[src/rtl/qam_tx_pkg.sv]
// Shared types and constants for the QAM transmit framing controller.
package qam_tx_pkg;

    localparam int unsigned LEN_W           = 11;
    localparam int unsigned MAX_FRAME_LEN   = 1024;
    localparam int unsigned DEF_PRE_LEN     = 16;
    localparam logic [63:0] DEF_PRE_PATTERN = 64'hA5A5;

    typedef enum logic [2:0] {
        StIdle,
        StPreamble,
        StPayload,
        StFlush,
        StDone
    } state_t;

    // Frames must carry whole symbols, so the length has to be even and non-zero.
    function automatic logic len_ok(input logic [31:0] len);
        return (len != 32'd0) && !len[0] && (len <= MAX_FRAME_LEN);
    endfunction

endpackage

[src/rtl/qam_preamble_gen.sv]
// Preamble source: loadable shift register emitting the pattern MSB first,
// with a bit counter flagging the final preamble bit.
module qam_preamble_gen #(
    parameter int unsigned PRE_LEN     = 16,
    parameter logic [63:0] PRE_PATTERN = 64'hA5A5
) (
    input  logic clk,
    input  logic rst,
    input  logic load,
    input  logic shift,
    output logic pre_bit,
    output logic last
);

    logic [PRE_LEN-1:0] sr_q;
    logic [6:0]         cnt_q;

    always_ff @(posedge clk or negedge rst) begin
        if (!rst) begin
            sr_q  <= '0;
            cnt_q <= '0;
        end else if (load) begin
            sr_q  <= PRE_PATTERN[PRE_LEN-1:0];
            cnt_q <= '0;
        end else if (shift) begin
            sr_q  <= sr_q << 1;
            cnt_q <= cnt_q + 7'd1;
        end
    end

    assign pre_bit = sr_q[PRE_LEN-1];
    assign last    = (cnt_q == 7'(PRE_LEN - 1));

endmodule

[src/rtl/qam_tx_ctrl.sv]
// Frame controller feeding a 2-bit serial-to-parallel converter: preamble,
// payload with upstream handshake, then a flush and a done cycle.
module qam_tx_ctrl
    import qam_tx_pkg::*;
#(
    parameter int unsigned PRE_LEN     = DEF_PRE_LEN,
    parameter logic [63:0] PRE_PATTERN = DEF_PRE_PATTERN,
    parameter int unsigned LEN_W       = qam_tx_pkg::LEN_W
) (
    input  logic             clk,
    input  logic             rst,
    input  logic             start,
    input  logic [LEN_W-1:0] frame_len,
    input  logic             bit_valid,
    input  logic             bit_in,
    output logic             bit_ready,
    output logic             spc_en,
    output logic             spc_din,
    output logic             sym_valid,
    output logic             busy,
    output logic             frame_done,
    output logic             len_err
);

    state_t           state_q;
    logic [LEN_W-1:0] len_q;
    logic [LEN_W-1:0] cnt_q;
    logic             parity_q;
    logic             sym_valid_q;
    logic             len_err_q;
    logic             pre_bit;
    logic             pre_last;
    logic             start_idle;
    logic             accept;
    logic             xfer;

    assign start_idle = (state_q == StIdle) && start;
    assign accept     = start_idle && len_ok(32'(frame_len));
    assign xfer       = (state_q == StPayload) && bit_valid;

    qam_preamble_gen #(
        .PRE_LEN     (PRE_LEN),
        .PRE_PATTERN (PRE_PATTERN)
    ) u_pre (
        .clk     (clk),
        .rst     (rst),
        .load    (accept),
        .shift   (state_q == StPreamble),
        .pre_bit (pre_bit),
        .last    (pre_last)
    );

    always_ff @(posedge clk or negedge rst) begin
        if (!rst) begin
            state_q     <= StIdle;
            len_q       <= '0;
            cnt_q       <= '0;
            parity_q    <= 1'b0;
            sym_valid_q <= 1'b0;
            len_err_q   <= 1'b0;
        end else begin
            // Parity tracks which half of a symbol the next enabled bit fills.
            sym_valid_q <= spc_en && parity_q;
            if (spc_en) begin
                parity_q <= ~parity_q;
            end
            len_err_q <= start_idle && !accept;
            unique case (state_q)
                StIdle: begin
                    if (accept) begin
                        state_q  <= StPreamble;
                        len_q    <= frame_len;
                        cnt_q    <= '0;
                        parity_q <= 1'b0;
                    end
                end
                StPreamble: begin
                    if (pre_last) begin
                        state_q <= StPayload;
                    end
                end
                StPayload: begin
                    if (xfer) begin
                        cnt_q <= cnt_q + LEN_W'(1);
                        if (cnt_q == len_q - LEN_W'(1)) begin
                            state_q <= StFlush;
                        end
                    end
                end
                StFlush: state_q <= StDone;
                StDone:  state_q <= StIdle;
                default: state_q <= StIdle;
            endcase
        end
    end

    assign bit_ready  = (state_q == StPayload);
    assign spc_en     = (state_q == StPreamble) || xfer;
    assign spc_din    = (state_q == StPreamble) ? pre_bit : (xfer && bit_in);
    assign sym_valid  = sym_valid_q;
    assign busy       = (state_q != StIdle);
    assign frame_done = (state_q == StDone);
    assign len_err    = len_err_q;

endmodule

[config.mk]
export PLATFORM = ihp-sg13g2
export DESIGN_NAME = qam_tx_ctrl
export DESIGN_NICKNAME = d
export VERILOG_FILES = /design/src/rtl/qam_tx_pkg.sv /design/src/rtl/qam_preamble_gen.sv /design/src/rtl/qam_tx_ctrl.sv
export SDC_FILE = /design/constraint.sdc
export NUM_CORES = 1
export LEC_CHECK = 0
export BUFFER_PORTS_ARGS = -buffer_cell sg13g2_buf_2
export CELL_PAD_IN_SITES_DETAIL_PLACEMENT = 0
export CELL_PAD_IN_SITES_GLOBAL_PLACEMENT = 2
export CORE_ASPECT_RATIO = 1.75
export CORE_MARGIN = 24
export CORE_UTILIZATION = 41
export DETAILED_ROUTE_END_ITERATION = 8
export HOLD_SLACK_MARGIN = 0.12
export PLACE_DENSITY = 0.84
export REMOVE_ABC_BUFFERS = 1
export SLEW_MARGIN = 10
export SYNTH_ARGS = -nofsm -noshare
export SYNTH_HDL_FRONTEND = slang
export SYNTH_SLANG_ARGS = --single-unit
[constraint.sdc]
create_clock -name clk -period 1.6 [get_ports clk]
set_input_delay 0.16 -clock clk [delete_from_list [all_inputs] [get_ports clk]]
set_output_delay 0.16 -clock clk [all_outputs]
set_load 0.05 [all_outputs]
[ihp-sg13g2_excerpts/config.mk]
# Some lines of ihp-sg13g2/config.mk
# A value set with ?= is a default, which the design's own settings replace.
export DONT_USE_CELLS += \
sg13g2_lgcp_1 \
sg13g2_sighold \
sg13g2_slgcp_1 \
sg13g2_dfrbp_2
export IO_PLACER_V ?= Metal2
export IO_PLACER_H ?= Metal3
export MIN_ROUTING_LAYER    ?= Metal2
export MAX_ROUTING_LAYER    ?= Metal5
[ihp-sg13g2_excerpts/tech.lef]
# Some lines of ihp-sg13g2/lef/sg13g2_tech.lef
LAYER Metal1
  TYPE ROUTING ;
  DIRECTION HORIZONTAL ;
  PITCH 0.42 ;
  WIDTH 0.16 ;
END Metal1
LAYER Metal2
  TYPE ROUTING ;
  DIRECTION VERTICAL ;
  PITCH 0.48 ;
  WIDTH 0.20 ;
END Metal2
LAYER Metal3
  TYPE ROUTING ;
  DIRECTION HORIZONTAL ;
  PITCH 0.42 ;
  WIDTH 0.20 ;
END Metal3
LAYER Metal4
  TYPE ROUTING ;
  DIRECTION VERTICAL ;
  PITCH 0.48 ;
  WIDTH 0.20 ;
END Metal4
LAYER Metal5
  TYPE ROUTING ;
  DIRECTION HORIZONTAL ;
  PITCH 0.42 ;
  WIDTH 0.20 ;
END Metal5
# Some lines of ihp-sg13g2/lef/sg13g2_stdcell.lef
SITE CoreSite
  CLASS CORE ;
  SIZE 0.48 BY 3.78 ;
END CoreSite
[ihp-sg13g2_excerpts/setRC.tcl]
# Some lines of ihp-sg13g2/setRC.tcl
# Resistance in kohm and capacitance in pF, per um of wire. Final timing uses extracted values instead.
set_layer_rc -layer Metal2 -resistance 2.53519E-03 -capacitance 1.69121E-04
set_layer_rc -layer Metal3 -resistance 1.54329E-03 -capacitance 1.82832E-04
set_layer_rc -layer Metal4 -resistance 6.31424E-04 -capacitance 1.66454E-04
set_layer_rc -layer Metal5 -resistance 6.84051E-04 -capacitance 8.57431E-05
set_wire_rc -signal -resistance 2.07259E-03 -capacitance 1.73072E-04
set_wire_rc -clock -resistance 2.48603E-03 -capacitance 1.44812E-04
[ihp-sg13g2_excerpts/cells.lib]
/* An excerpt, not the whole library; the values are those that the flow read. It holds, for a
   selection of cell families, the type with the most total area after synthesis (run 1). Some cells
   of the worst setup path after layout (run 1) are included. Delay tables are given for some arcs
   of that path. Of an arc's conditions, only those that set its delay on the path are kept.
   Everything else is left out. */
/* ihp-sg13g2/lib/sg13g2_stdcell_typ_1p20V_25C.lib */
library (sg13g2_stdcell_typ_1p20V_25C) {
  delay_model : table_lookup;
  capacitive_load_unit (1,pf);
  leakage_power_unit : "1pW";
  time_unit : "1ns";
  voltage_unit : "1V";
  nom_temperature : 25;
  nom_voltage : 1.2;
  operating_conditions (sg13g2_stdcell_typ_1p20V_25C) {
    process : 1;
    temperature : 25;
    voltage : 1.2;
  }
  lu_table_template (TIMING_DELAY_7x7ds1) {
    variable_1 : input_net_transition;
    variable_2 : total_output_net_capacitance;
  }
  cell (sg13g2_buf_2) {
    area : 9.072;
    pin (X) {
      direction : "output";
      function : "A";
      max_capacitance : 0.6;
      timing () {
        related_pin : "A";
        timing_sense : positive_unate;
        timing_type : combinational;
        cell_fall (TIMING_DELAY_7x7ds1) {
          index_1 ("0.0186, 0.0966, 0.174, 0.3294, 0.6408, 1.263, 2.5074");
          index_2 ("0.001, 0.0468, 0.078, 0.1296, 0.216, 0.36, 0.6");
          values ( \
            "0.0610477, 0.122568, 0.157706, 0.215185, 0.311077, 0.470558, 0.736255", \
            "0.0973287, 0.160149, 0.195372, 0.252816, 0.348678, 0.508213, 0.773823", \
            "0.121182, 0.185907, 0.221283, 0.278717, 0.374545, 0.533945, 0.799671", \
            "0.154834, 0.224317, 0.259635, 0.317004, 0.4127, 0.572011, 0.837483", \
            "0.200369, 0.278554, 0.314848, 0.371552, 0.466412, 0.625818, 0.890958", \
            "0.25536, 0.348347, 0.386094, 0.442896, 0.537948, 0.696205, 0.961124", \
            "0.323575, 0.436744, 0.478766, 0.539276, 0.635419, 0.794093, 1.05872" \
          );
        }
      }
    }
    pin (A) {
      direction : "input";
      capacitance : 0.00261926;
      rise_capacitance : 0.002663;
      fall_capacitance : 0.00257552;
    }
  }
  cell (sg13g2_dfrbpq_1) {
    area : 48.9888;
    cell_leakage_power : 510.516;
    pin (Q) {
      direction : "output";
      function : "IQ";
      max_capacitance : 0.3;
    }
    pin (CLK) {
      direction : "input";
      capacitance : 0.00276968;
      rise_capacitance : 0.00296935;
      fall_capacitance : 0.00253673;
    }
    pin (D) {
      direction : "input";
      capacitance : 0.00141962;
      rise_capacitance : 0.00140953;
      fall_capacitance : 0.00142972;
    }
    pin (RESET_B) {
      direction : "input";
      capacitance : 0.00508666;
      rise_capacitance : 0.00509659;
      fall_capacitance : 0.00507838;
    }
    ff (IQ,IQN) {
      clear : "RESET_B'";
      clocked_on : "CLK";
      next_state : "D";
    }
  }
  cell (sg13g2_mux2_1) {
    area : 18.144;
    cell_leakage_power : 246.339;
    pin (X) {
      direction : "output";
      function : "(!S*A0)+(S*A1)";
      max_capacitance : 0.3;
      timing () {
        related_pin : "S";
        timing_sense : negative_unate;
        timing_type : combinational;
        when : "(A0 * !A1)";
        cell_fall (TIMING_DELAY_7x7ds1) {
          index_1 ("0.0186, 0.0966, 0.174, 0.3294, 0.6408, 1.263, 2.5074");
          index_2 ("0.001, 0.0234, 0.039, 0.0648, 0.108, 0.18, 0.3");
          values ( \
            "0.138607, 0.204684, 0.240811, 0.299048, 0.395457, 0.555442, 0.821987", \
            "0.171992, 0.237997, 0.274246, 0.332492, 0.428918, 0.58914, 0.855724", \
            "0.193266, 0.259153, 0.295551, 0.353757, 0.450214, 0.610351, 0.876965", \
            "0.223782, 0.289763, 0.326061, 0.384371, 0.480781, 0.640974, 0.90745", \
            "0.268417, 0.334422, 0.370815, 0.429111, 0.525507, 0.685743, 0.952196", \
            "0.330238, 0.396961, 0.433315, 0.491585, 0.588106, 0.748273, 1.01484", \
            "0.412935, 0.481315, 0.517845, 0.576458, 0.672935, 0.833431, 1.0999" \
          );
        }
      }
    }
    pin (A0) {
      direction : "input";
      capacitance : 0.00278055;
      rise_capacitance : 0.00282301;
      fall_capacitance : 0.00273808;
    }
    pin (A1) {
      direction : "input";
      capacitance : 0.00288461;
      rise_capacitance : 0.0029269;
      fall_capacitance : 0.00284232;
    }
    pin (S) {
      direction : "input";
      capacitance : 0.00505031;
      rise_capacitance : 0.00509659;
      fall_capacitance : 0.00500403;
    }
  }
  cell (sg13g2_nand2_1) {
    area : 7.2576;
    cell_leakage_power : 81.2456;
    pin (Y) {
      direction : "output";
      function : "!(A*B)";
      max_capacitance : 0.3;
    }
    pin (A) {
      direction : "input";
      capacitance : 0.00288593;
      rise_capacitance : 0.00292764;
      fall_capacitance : 0.00284422;
    }
    pin (B) {
      direction : "input";
      capacitance : 0.00297812;
      rise_capacitance : 0.00309603;
      fall_capacitance : 0.0028602;
    }
  }
  cell (sg13g2_or4_1) {
    area : 14.5152;
    pin (X) {
      direction : "output";
      function : "(A+B+C+D)";
      max_capacitance : 0.3;
      timing () {
        related_pin : "A";
        timing_sense : positive_unate;
        timing_type : combinational;
        cell_fall (TIMING_DELAY_7x7ds1) {
          index_1 ("0.0186, 0.0966, 0.174, 0.3294, 0.6408, 1.263, 2.5074");
          index_2 ("0.001, 0.0234, 0.039, 0.0648, 0.108, 0.18, 0.3");
          values ( \
            "0.186325, 0.273292, 0.314355, 0.376627, 0.47518, 0.635858, 0.90263", \
            "0.21251, 0.299456, 0.341238, 0.403, 0.501472, 0.662333, 0.928837", \
            "0.231399, 0.318971, 0.360401, 0.422785, 0.520952, 0.681753, 0.948369", \
            "0.259576, 0.349301, 0.391453, 0.454151, 0.552887, 0.713769, 0.980452", \
            "0.297874, 0.392412, 0.436033, 0.500334, 0.599201, 0.760749, 1.0277", \
            "0.342544, 0.448359, 0.494647, 0.560988, 0.661532, 0.823234, 1.09098", \
            "0.390952, 0.517973, 0.570618, 0.642783, 0.748923, 0.912335, 1.18113" \
          );
        }
      }
    }
    pin (A) {
      direction : "input";
      capacitance : 0.00258785;
      rise_capacitance : 0.00260102;
      fall_capacitance : 0.00257468;
    }
    pin (B) {
      direction : "input";
      capacitance : 0.00249715;
      rise_capacitance : 0.00253225;
      fall_capacitance : 0.00246206;
    }
    pin (C) {
      direction : "input";
      capacitance : 0.00246439;
      rise_capacitance : 0.00251537;
      fall_capacitance : 0.00241342;
    }
    pin (D) {
      direction : "input";
      capacitance : 0.00238229;
      rise_capacitance : 0.00248657;
      fall_capacitance : 0.00227801;
    }
  }
}
Use of the excerpt's cells after synthesis (run 1):

Instances and area
* dfrbpq_1: number 51, area 2498.4 µm²
* nand2_1: number 44, area 319.3 µm²
* mux2_1: number 15, area 272.2 µm²
* or4_1: number 2, area 29.0 µm²
* buf_2: number 1, area 9.1 µm²
* types not in the excerpt (24): number 142, area 1482.3 µm²
* all cells: number 255, area 4610.4 µm²

Worst setup path after layout (run 1), arc by arc:

Extracted parasitics: loads include the wires, and delays are computed at the effective capacitance, not at the whole load.

* kind: input to register
* input arrival: 0.1600 ns

Arc by arc
* dlygate4sd3_1: timing arc A->X, edge in and out fall->fall, input wire delay 0.0000 ns, input slew 0.0001 ns, fanout 1, output load 0.0061 pF, arc delay 0.3664 ns, output arrival 0.5265 ns
* buf_2: timing arc A->X, edge in and out fall->fall, input wire delay 0.0001 ns, input slew 0.0453 ns, fanout 2, output load 0.0076 pF, arc delay 0.0824 ns, output arrival 0.6089 ns
* or4_1: timing arc A->X, edge in and out fall->fall, input wire delay 0.0001 ns, input slew 0.0255 ns, fanout 1, output load 0.0062 pF, arc delay 0.2090 ns, output arrival 0.8180 ns
* nor4_2: timing arc C->Y, edge in and out fall->rise, input wire delay 0.0000 ns, input slew 0.0507 ns, fanout 3, output load 0.0142 pF, arc delay 0.1805 ns, output arrival 0.9985 ns
* xnor2_1: timing arc B->Y, edge in and out rise->rise, input wire delay 0.0001 ns, input slew 0.1752 ns, fanout 2, output load 0.0096 pF, arc delay 0.1539 ns, output arrival 1.1525 ns
* and2_1: timing arc B->X, edge in and out rise->rise, input wire delay 0.0000 ns, input slew 0.1301 ns, fanout 4, output load 0.0198 pF, arc delay 0.1695 ns, output arrival 1.3220 ns
* buf_1: timing arc A->X, edge in and out rise->rise, input wire delay 0.0003 ns, input slew 0.0913 ns, fanout 5, output load 0.0208 pF, arc delay 0.1390 ns, output arrival 1.4614 ns
* mux2_1: timing arc S->X, edge in and out rise->fall, input wire delay 0.0002 ns, input slew 0.0925 ns, fanout 1, output load 0.0017 pF, arc delay 0.1724 ns, output arrival 1.6340 ns

* arrival: 1.6340 ns
* data required time: 1.7326 ns
* slack: 0.0986 ns

==> metrics, run 1 <==
Max FO, Critical Path=5; antenna violations before repair=0; Clock Skews=0.004394 ns; number of synthesized register bits=51; routed vias=1904; initial core utilization=42.27%; Post-CTS Setup Inserts=0; NumNets Final=328; Max Fclk=666.0 MHz; antenna diode count=0; clk sinks=51; Max clock buf depth=2; Avg Cell Area, Syn=18.08 um2; YS warnings=1; Die Y=188.3 um; filler instances=666; unrepaired setup endpoints after global routing=false; row count=36; CP Capture Type=flip-flop; Tcrit/Tclk final=93.84%; Chip Width=128.2 um; distinct cell type count after synthesis=29; worst skew pair latency=0.24 ns; Worst EP arrival=1.63 ns; Reg clk slew, reported paths=0.05 ns; final setup fails=0; WL per Instance=25.90 um; H-tree Lvls=3; GRT overflow=0; Post-CTS Resized=0; Pwr Density=769.8 nW/um2; share of cells above drive strength 1=13.65%; CP Capture Point=len_q[2]; most used flip-flop cell after synthesis=dfrbpq_1; vias per cell=6.044; r2r setup slk=0.27 ns; max-fanout violation count=0; # DRC=0; outcome=completed; hold slack=0.1458 ns; multi-input logic area=1956 um2; Port Buf Inserts=22; register area share after synthesis=54.19%; register area=2498 um2; Synth Cell Area=4610 um2; core area=10910 um2; Slew @ Worst Pin=0.2870 ns; n_taps=0; number of global-route vias before repair=1954; TNS Setup=0 ns; max-cap viol count=0; # hold bufs at CTS=8; Die Area=24130 um2; first-pass GRT wire length=12880 um; maximum VDD drop=5046 uV; 1st-iter DRT viols=95; Hold Fails Final Rpt=0; worst hold path type=primary input to asynchronous set/reset pin; HPWL Detailed=6284 um; Worst Setup Start Kind=primary input; synthesis-to-layout area growth=12.95%; aggregate global-route resource usage=4.950%; r2r worst-path depth=6; worst setup path start=frame_len[6]; GPL Wtd Cong=0.4898; R2R Path End=state_q[0]; Rel. slew slack=88.55%; Leak=376.6 nW; Slew Limit Fails=0; final wirelength=8160 um; largest net degree at the start of global routing=9; DR pass1 iterations=4; CTS tree=done; Syn Inst Count=255; CTS buffer count=9; worst flop-to-flop path startpoint=len_q[0]; # IOs=23; critical path required time=1.73 ns; Final ANT Viol Nets=0; crit path time final=1.501 ns; Root Driver=buf_4; Setup CP Type=primary input to flip-flop
==> worst max-delay path: stages <==
cell	delay (ns)
dlygate4sd3_1	0.37
buf_2	0.08
or4_1	0.21
nor4_2	0.18
xnor2_1	0.15
and2_1	0.17
buf_1	0.14
mux2_1	0.17
==> synth_stat cells (3+ instances only) <==
cell type,n,share of area [%]
nand4_1,5,1.2
nand3_1,15,3.0
and2_1,7,1.4
nor3_1,7,1.4
dfrbpq_1,51,54
nand2_1,44,6.9
nor4_2,3,1.4
inv_1,5,0.59
buf_1,4,0.63
o21ai_1,4,0.79
buf_4,3,0.94
nand2b_1,4,0.79
a21o_1,3,0.83
xnor2_1,9,2.8
xor2_1,16,5.0
nor2_1,25,3.9
nor2b_1,6,1.2
mux2_1,15,5.9
a21oi_1,14,2.8
==> placed cells by master, fill, tap and decap left out, types with 14 or more instances in the layout <==
master / n
nand2_1: 44
xor2_1: 16
a21oi_1: 14
buf_1: 18
buf_2: 26
nand3_1: 15
mux2_1: 15
nor2_1: 25
dfrbpq_1: 51
==> per-layer routing <==
layer	routed length [um]	global-route usage, %	up-vias
Metal5	0	0	-
Metal1	-	-	1015
Metal4	109	0	0
Metal3	3452	7.361	20
Metal2	4597	12.98	869
==> flip-flops by register name, indices dropped and copies added (netlist names) <==
signal / flops
cnt_q: 11
parity_q: 1
len_q: 11
len_err: 1
sym_valid: 1
u_pre.cnt_q: 7
u_pre.sr_q: 16
state_q: 3
==> cell families (layout without fill, tap and decap cells) <==
logic type                count (synthesis)  count (layout)  share of synthesized area [%]
and+or+nand+nor                         127             127                          24.05
DFF                                      51              51                          54.19
xor gates and xnor gates                 25              25                          7.871
AOI/OAI and AO/OA                        22              22                          4.604
muxes                                    15              15                          5.903
buffers and inverters                    15              75                          3.385
==> metrics by stage <==
stage | total power, mW | instance area, um2 | worst slack, ns | instances | utilization (%)
4_1_cts | 4.033 | 5175 | 0.1106 | 313 | 47.44
5_1_grt | 4.228 | 5207 | 0.01136 | 315 | 47.74
3_3_place_gp | 3.507 | 4886 | 0.2535 | 291 | 44.79
3_5_place_dp | 3.517 | 4886 | 0.2357 | 291 | 44.79
2_1_floorplan | 3.179 | 4482 | 0.1661 | 245 | -
6_report | 4.009 | 5207 | 0.09858 | 315 | 47.74
==> how the worst min path moves through the flow <==
stage / startpoint / endpoint / slack (ns)
floorplan: frame_len[10] / len_q[10] / 0.25
CTS: frame_len[1] / len_q[1] / 0.13
global route: rst / state_q[2] / 0.13
finish: rst / u_pre.cnt_q[4] / 0.15
global placement: parity_q / sym_valid / 0.27
detailed placement: state_q[2] / state_q[1] / 0.28
==> cell type report <==
class / count / share of cell area, %
Inverter: 5 / 0.5226
Clock buffer: 9 / 2.509
Multi-Input combinational cell: 189 / 37.56
Sequential cell: 51 / 47.98
Timing Repair Buffer: 56 / 10.91
Clock inverter: 5 / 0.5226
==> power breakdown <==
| part | internal [mW] | switching (mW) | total (mW) |
|---|---|---|---|
| Sequential | 2.28 | 0.211 | 2.49 |
| Combinational | 0.466 | 0.548 | 1.01 |
| Clock | 0.217 | 0.292 | 0.509 |
Power figures use the tool's default switching activity.
==> run 2: changes to the inputs <==
CAP_MARGIN = 10   (was default)
CORE_UTILIZATION = 37   (was 41)
PLACE_DENSITY = 0.8   (was 0.84)
clock period = 1.3 ns   (was 1.6 ns; I/O delays follow)
==> run 2 against run 1 <==
Against the previous run:
- utilization down 3.1 points
- sequential share of layout area is 1.5 points lower
- register-to-register slack got worse by 0.22 ns
- die area rose by 7.3%
- final area is 3.5% higher
- combinational power up 38%
- global-route usage decreased by 0.42 points
- sequential cell count is the same
- first-iteration DRC count increased by 9.5%
- critical path type is now flip-flop to flip-flop
- largest cell class unchanged
- highest routed layer unchanged
==> metrics, run 2 (synthesis results as in run 1) <==
outcome=completed (unchanged); Top Registers=u_pre.sr_q x16, cnt_q x11, len_q x11 (unchanged); Hold Fails Final Rpt=0 (unchanged); Top Layer Used=Metal4 (unchanged); max-fanout violation count=0 (unchanged); Final ANT Viol Nets=0 (unchanged); Worst EP arrival=1.29 ns (was 1.63 ns); 1st-iter DRT viols=104 (was 95); Max FO, Critical Path=6 (was 5); worst skew pair latency=0.18 ns (was 0.24 ns); Max clock buf depth=2 (unchanged); # IOs=23 (unchanged); most flop-heavy register=u_pre.sr_q (unchanged); unrepaired setup endpoints after global routing=true (was false); CTS buffer count=9 (unchanged); H-tree Lvls=3 (unchanged); Die Area=25900 um2 (was 24130 um2); switching part of the total=25.24% (was 26.19%); worst setup path start=len_q[3] (was frame_len[6]); Reg power frac=56.9% (was 62.0%); register area=2504 um2 (was 2498 um2); Die Y=195.7 um (was 188.3 um); aggregate global-route resource usage=4.527% (was 4.950%); fin util=44.68% (was 47.74%); antenna diode count=0 (unchanged); CTS tree=done (unchanged); Setup CP Type=flip-flop to flip-flop (was primary input to flip-flop); maximum VDD drop=16900 uV (was 5046 uV); TNS Setup=0 ns (unchanged); commonest non-fill, non-tap cell in the layout=dfrbpq_1 (unchanged); Metal4 wire length=47 um (was 109 um); worst hold path type=primary input to flip-flop (was primary input to asynchronous set/reset pin); share of cells above drive strength 1=17.90% (was 13.65%); critical path required time=1.34 ns (was 1.73 ns); number of global-route vias before repair=2044 (was 1954); largest net degree at the start of global routing=9 (unchanged); Reg clk slew, reported paths=0.03 ns (was 0.05 ns); Chip Width=132.4 um (was 128.2 um); Slew @ Worst Pin=0.2497 ns (was 0.2870 ns); r2r worst-path depth=7 (was 6); GPL Wtd Cong=0.4985 (was 0.4898); antenna violations before repair=0 (unchanged); Worst Setup Start Kind=flip-flop (was primary input); overall power=5.365 mW (was 4.009 mW); WL per Instance=24.94 um (was 25.90 um); CP Capture Point=state_q[0] (was len_q[2]); Slew Limit Fails=0 (unchanged); crit path time final=1.251 ns; n_taps=0 (unchanged); routed vias=1923 (was 1904); CP Capture Type=flip-flop (unchanged); row count=38 (was 36); P_int=4.010 mW (was 2.958 mW); initial core utilization=38.21% (was 42.27%); DR pass1 iterations=4 (unchanged); core area=12070 um2 (was 10910 um2); max-cap viol count=0 (unchanged); filler instances=741 (was 666); Clk network pwr share=17.2% (was 12.7%); most frequent cells in the layout=48 x dfrbpq_1, 43 x nand2_1, 29 x buf_1 (was 51 x dfrbpq_1, 44 x nand2_1, 26 x buf_2); Tcrit/Tclk final=96.27%; clk sinks=51 (unchanged); DRT Metal2 WL=4377 um (was 4597 um); P_sw=1.354 mW (was 1.050 mW); Pwr Density=995.2 nW/um2 (was 769.8 nW/um2); final wirelength=8080 um (was 8160 um); vias per cell=5.935 (was 6.044); Rel. slew slack=90.04% (was 88.55%); GRT overflow=0 (unchanged); combinational power share=25.9% (was 25.3%); number of flip-flops in the largest register=16 (unchanged); R2R Path End=state_q[0] (unchanged); multi-input logic area=1985 um2 (was 1956 um2); r2r setup slk=0.05 ns (was 0.27 ns); Leak=441.2 nW (was 376.6 nW); Max Fclk=799.0 MHz; first-pass GRT wire length=13010 um (was 12880 um); DR WL Metal3=3655 um (was 3452 um); # DRC=0 (unchanged); worst flop-to-flop path startpoint=len_q[3] (was len_q[0]); synthesis-to-layout area growth=16.92% (was 12.95%); Clock Skews=0.003919 ns (was 0.004394 ns); NumNets Final=337 (was 328); HPWL Detailed=6181 um (was 6284 um); Root Driver=buf_8 (was buf_4); final setup fails=0 (unchanged); Port Buf Inserts=22 (unchanged)
[run 2: final cells by class]
cell class	count	share of cell area, %
clock inverter	5	0.5049
multi-input combinational	189	36.82
timing repair buffer	65	11.78
inverter	5	0.5049
clock buffer	9	3.938
sequential	51	46.45
[run 2: power groups by stage]
stage	sequential [mW]	clock (mW)	combinational, mW
2_1_floorplan	3.04	0	0.868
3_3_place_gp	3.07	0	1.30
3_5_place_dp	3.07	0	1.32
4_1_cts	3.05	0.944	1.34
5_1_grt	3.09	0.998	1.54
6_report	3.05	0.923	1.39
[run 2: layer usage]
metal,track usage [%],vias to the layer above
Metal5,0,-
Metal4,0,0
Metal3,7.289,18
Metal2,11.23,869
Metal1,-,1036
[run 2: worst max-delay path, cell delays in order (launching register included)]
cell	delay [ns]
dfrbpq_2	0.19
nor4_2	0.16
buf_2	0.14
and3_1	0.14
mux2_1	0.11
a21o_1	0.10
nand4_1	0.15
o21ai_1	0.13
[run 2: worst min path at each step]
| stage | start | slack [ns] | depth (start not counted) | end |
|---|---|---|---|---|
| after CTS | frame_len[6] | 0.15 | 2 | len_q[6] |
| after floorplan | frame_len[10] | 0.22 | 2 | len_q[10] |
| after global routing | frame_len[6] | 0.15 | 2 | len_q[6] |
| after detailed placement | u_pre.sr_q[3] | 0.28 | 2 | u_pre.sr_q[4] |
| after global placement | u_pre.sr_q[3] | 0.27 | 2 | u_pre.sr_q[4] |
| final | frame_len[8] | 0.16 | 2 | len_q[8] |
[run 2: what timing repair did]
item | in CTS | in global routing
endpoints found under the hold margin | 2 | 0
setup buffers | 0 | 4
hold buffers | 2 | 0
setup endpoints to repair | 2 | 6
pin swaps | 0 | 8
gates resized for setup | 2 | 12
[run 2: through the flow]
stage	hold WS (ns)	worst slack, ns	cell area, um2	cells
detailed placement	0.2817	0.007774	5024	304
global placement	0.2743	0.04840	5024	304
finish	0.1580	0.04851	5391	324
CTS	0.1493	0.003749	5307	320
floorplan	0.2245	-0.1039	4482	245
global route	0.1453	-0.03196	5391	324
==> run 3: changes to the inputs <==
BUFFER_PORTS_ARGS = -buffer_cell sg13g2_buf_4   (was -buffer_cell sg13g2_buf_2)
==> run 3 against run 2 <==
Against the previous run:
- sequential cell count unchanged
- clock skew decreased by 0.0018 ns
- final area increased by 2.0%
- sequential power about the same
- critical path type is now flip-flop to output pin
==> metrics, run 3 (synthesis results as in run 1) <==
Rel. slew slack=89.15% (was 90.04%); unrepaired setup endpoints after global routing=true (unchanged); Final ANT Viol Nets=0 (unchanged); Slew @ Worst Pin=0.2722 ns (was 0.2497 ns); Top Registers=u_pre.sr_q x16, cnt_q x11, len_q x11 (unchanged); fin util=45.55% (was 44.68%); Worst EP arrival=1.08 ns (was 1.29 ns); crit-path cells=nor2_2 -> buf_2 -> and2_1 -> buf_2 -> and2_2 -> a22oi_1 -> inv_1 -> buf_8 (was nor4_2 -> buf_2 -> and3_1 -> mux2_1 -> a21o_1 -> nand4_1 -> o21ai_1); critical path required time=1.17 ns (was 1.34 ns); row count=38 (unchanged); number of flip-flops in the largest register=16 (unchanged); hold slack=0.1438 ns (was 0.1580 ns); maximum VDD drop=8329 uV (was 16900 uV); antenna violations before repair=0 (unchanged); WL per Instance=24.62 um (was 24.94 um); Chip Width=132.4 um (unchanged); # DRC=0 (unchanged); synthesis-to-layout area growth=19.21% (was 16.92%); Max clock buf depth=2 (unchanged); worst setup path start=state_q[0] (was len_q[3]); aggregate global-route resource usage=4.534% (was 4.527%); H-tree Lvls=3 (unchanged); CTS buffer count=9 (unchanged); Placed Instances=309 (was 304); Clock Skews=0.002167 ns (was 0.003919 ns); Max Fclk=827.0 MHz (was 799.0 MHz); CP Capture Point=spc_din (was state_q[0]); # IOs=23 (unchanged); Max FO, Critical Path=5 (was 6); largest net degree at the start of global routing=9 (unchanged); DR pass1 iterations=4 (unchanged); max-cap viol count=0 (unchanged); clk sinks=51 (unchanged); Root Driver=buf_8 (unchanged); initial core utilization=38.21% (unchanged); GRT overflow=0 (unchanged); CP Capture Type=output pin (was flip-flop); final setup fails=0 (unchanged); register area=2502 um2 (was 2504 um2); Setup CP Type=flip-flop to output pin (was flip-flop to flip-flop); share of cells above drive strength 1=17.48% (was 17.90%); non-filler cells, final=326 (was 324); commonest non-fill, non-tap cell in the layout=dfrbpq_1 (unchanged); crit path time final=1.209 ns (was 1.251 ns); outcome=completed (unchanged); vias per cell=5.902 (was 5.935); Reg clk slew, reported paths=0.03 ns (about the same); Slew Limit Fails=0 (unchanged); final wirelength=8025 um (was 8080 um); Pwr Density=975.1 nW/um2 (was 995.2 nW/um2); Die Y=195.7 um (unchanged); CP most frequent cell=buf_2; Leak=440.4 nW (was 441.2 nW); worst hold path type=primary input to flip-flop (unchanged); max-fanout violation count=0 (unchanged); NumNets Final=339 (was 337); first-pass GRT wire length=12920 um (was 13010 um); Worst Setup Start Kind=flip-flop (unchanged); CTS tree=done (unchanged); r2r worst-path depth=7 (unchanged); worst flop-to-flop path startpoint=state_q[0] (was len_q[3]); 1st-iter DRT viols=57 (was 104); HPWL Detailed=6318 um (was 6181 um); Hold Fails Final Rpt=0 (unchanged); routed vias=1924 (was 1923); number of global-route vias before repair=2067 (was 2044); GPL Wtd Cong=0.4938 (was 0.4985); Slowest-stage cell, CP=dfrbpq_2 (unchanged); max incr delay on CP=0.20 ns (was 0.19 ns); Tcrit/Tclk final=93.01% (was 96.27%); core area=12070 um2 (unchanged); worst skew pair latency=0.18 ns (about the same); multi-input logic area=1972 um2 (was 1985 um2); n_taps=0 (unchanged); Port Buf Inserts=22 (unchanged); r2r setup slk=0.13 ns (was 0.05 ns); most frequent cells in the layout=49 x dfrbpq_1, 44 x nand2_1, 28 x buf_1 (was 48 x dfrbpq_1, 43 x nand2_1, 29 x buf_1); filler instances=733 (was 741); most flop-heavy register=u_pre.sr_q (unchanged); antenna diode count=0 (unchanged); R2R Path End=len_q[1] (was state_q[0]); Die Area=25900 um2 (unchanged)
[run 3: changes by cell type in the layout (fill, tap and decap cells not counted), sizes merged]
cell  change
buf       +2
[run 3: layer usage]
layer	global-route usage (%)	vias to the layer above	routed length [um]
Metal1	-	1035	-
Metal2	11.82	857	4398
Metal3	6.852	32	3473
Metal4	0	0	153
Metal5	0	-	0
[run 3: worst min path at each step]
stage,from,endpoint,slack [ns],cells past startpoint
3_3_place_gp,parity_q,sym_valid,0.27,1
5_1_grt,frame_len[9],len_q[9],0.13,2
3_5_place_dp,u_pre.sr_q[3],u_pre.sr_q[4],0.28,2
4_1_cts,frame_len[9],len_q[9],0.13,2
2_1_floorplan,frame_len[10],len_q[10],0.22,2
6_report,frame_len[9],len_q[9],0.14,2
[run 3: through the flow]
stage / area (um2) / setup WS (ns) / power, mW / setup TNS [ns]
final: 5496 / 0.09081 / 5.359 / 0
after CTS: 5467 / 0.003421 / 5.386 / 0
after floorplan: 4482 / -0.1039 / 3.913 / -0.4283
after global placement: 5180 / 0.06139 / 4.423 / 0
after global routing: 5496 / -0.01598 / 5.640 / -0.01598
after detailed placement: 5180 / 0.02678 / 4.443 / 0
[run 3: worst max-delay path, delay by kind of cell, from the launching register on]
family / cells / cell delay, ns
buffers and inverters: 4 / 0.35
AND/OR/NAND/NOR: 3 / 0.27
flip-flops: 1 / 0.20
AO/OA/AOI/OAI: 1 / 0.08
[run 3: final cells by class]
class                      count  share of cell area [%]
clock buffer                   9                   3.863
inverter                       5                  0.4952
timing repair buffer          67                   13.73
multi-input combinational    189                   35.89
clock inverter                 5                  0.4952
sequential                    51                   45.53
[run 3: what timing repair did]
| action | CTS | global route |
|---|---|---|
| pin swaps | 0 | 4 |
| hold endpoints to repair | 2 | 0 |
| endpoints found under the setup margin | 1 | 10 |
| setup buffers | 0 | 1 |
| gates resized for setup | 4 | 6 |
| hold buffers | 2 | 0 |
[run 3: power by group]
part / internal, mW / switching (mW) / total (mW)
Combinational: 0.684 / 0.713 / 1.40
Sequential: 2.81 / 0.235 / 3.05
Clock: 0.521 / 0.391 / 0.912
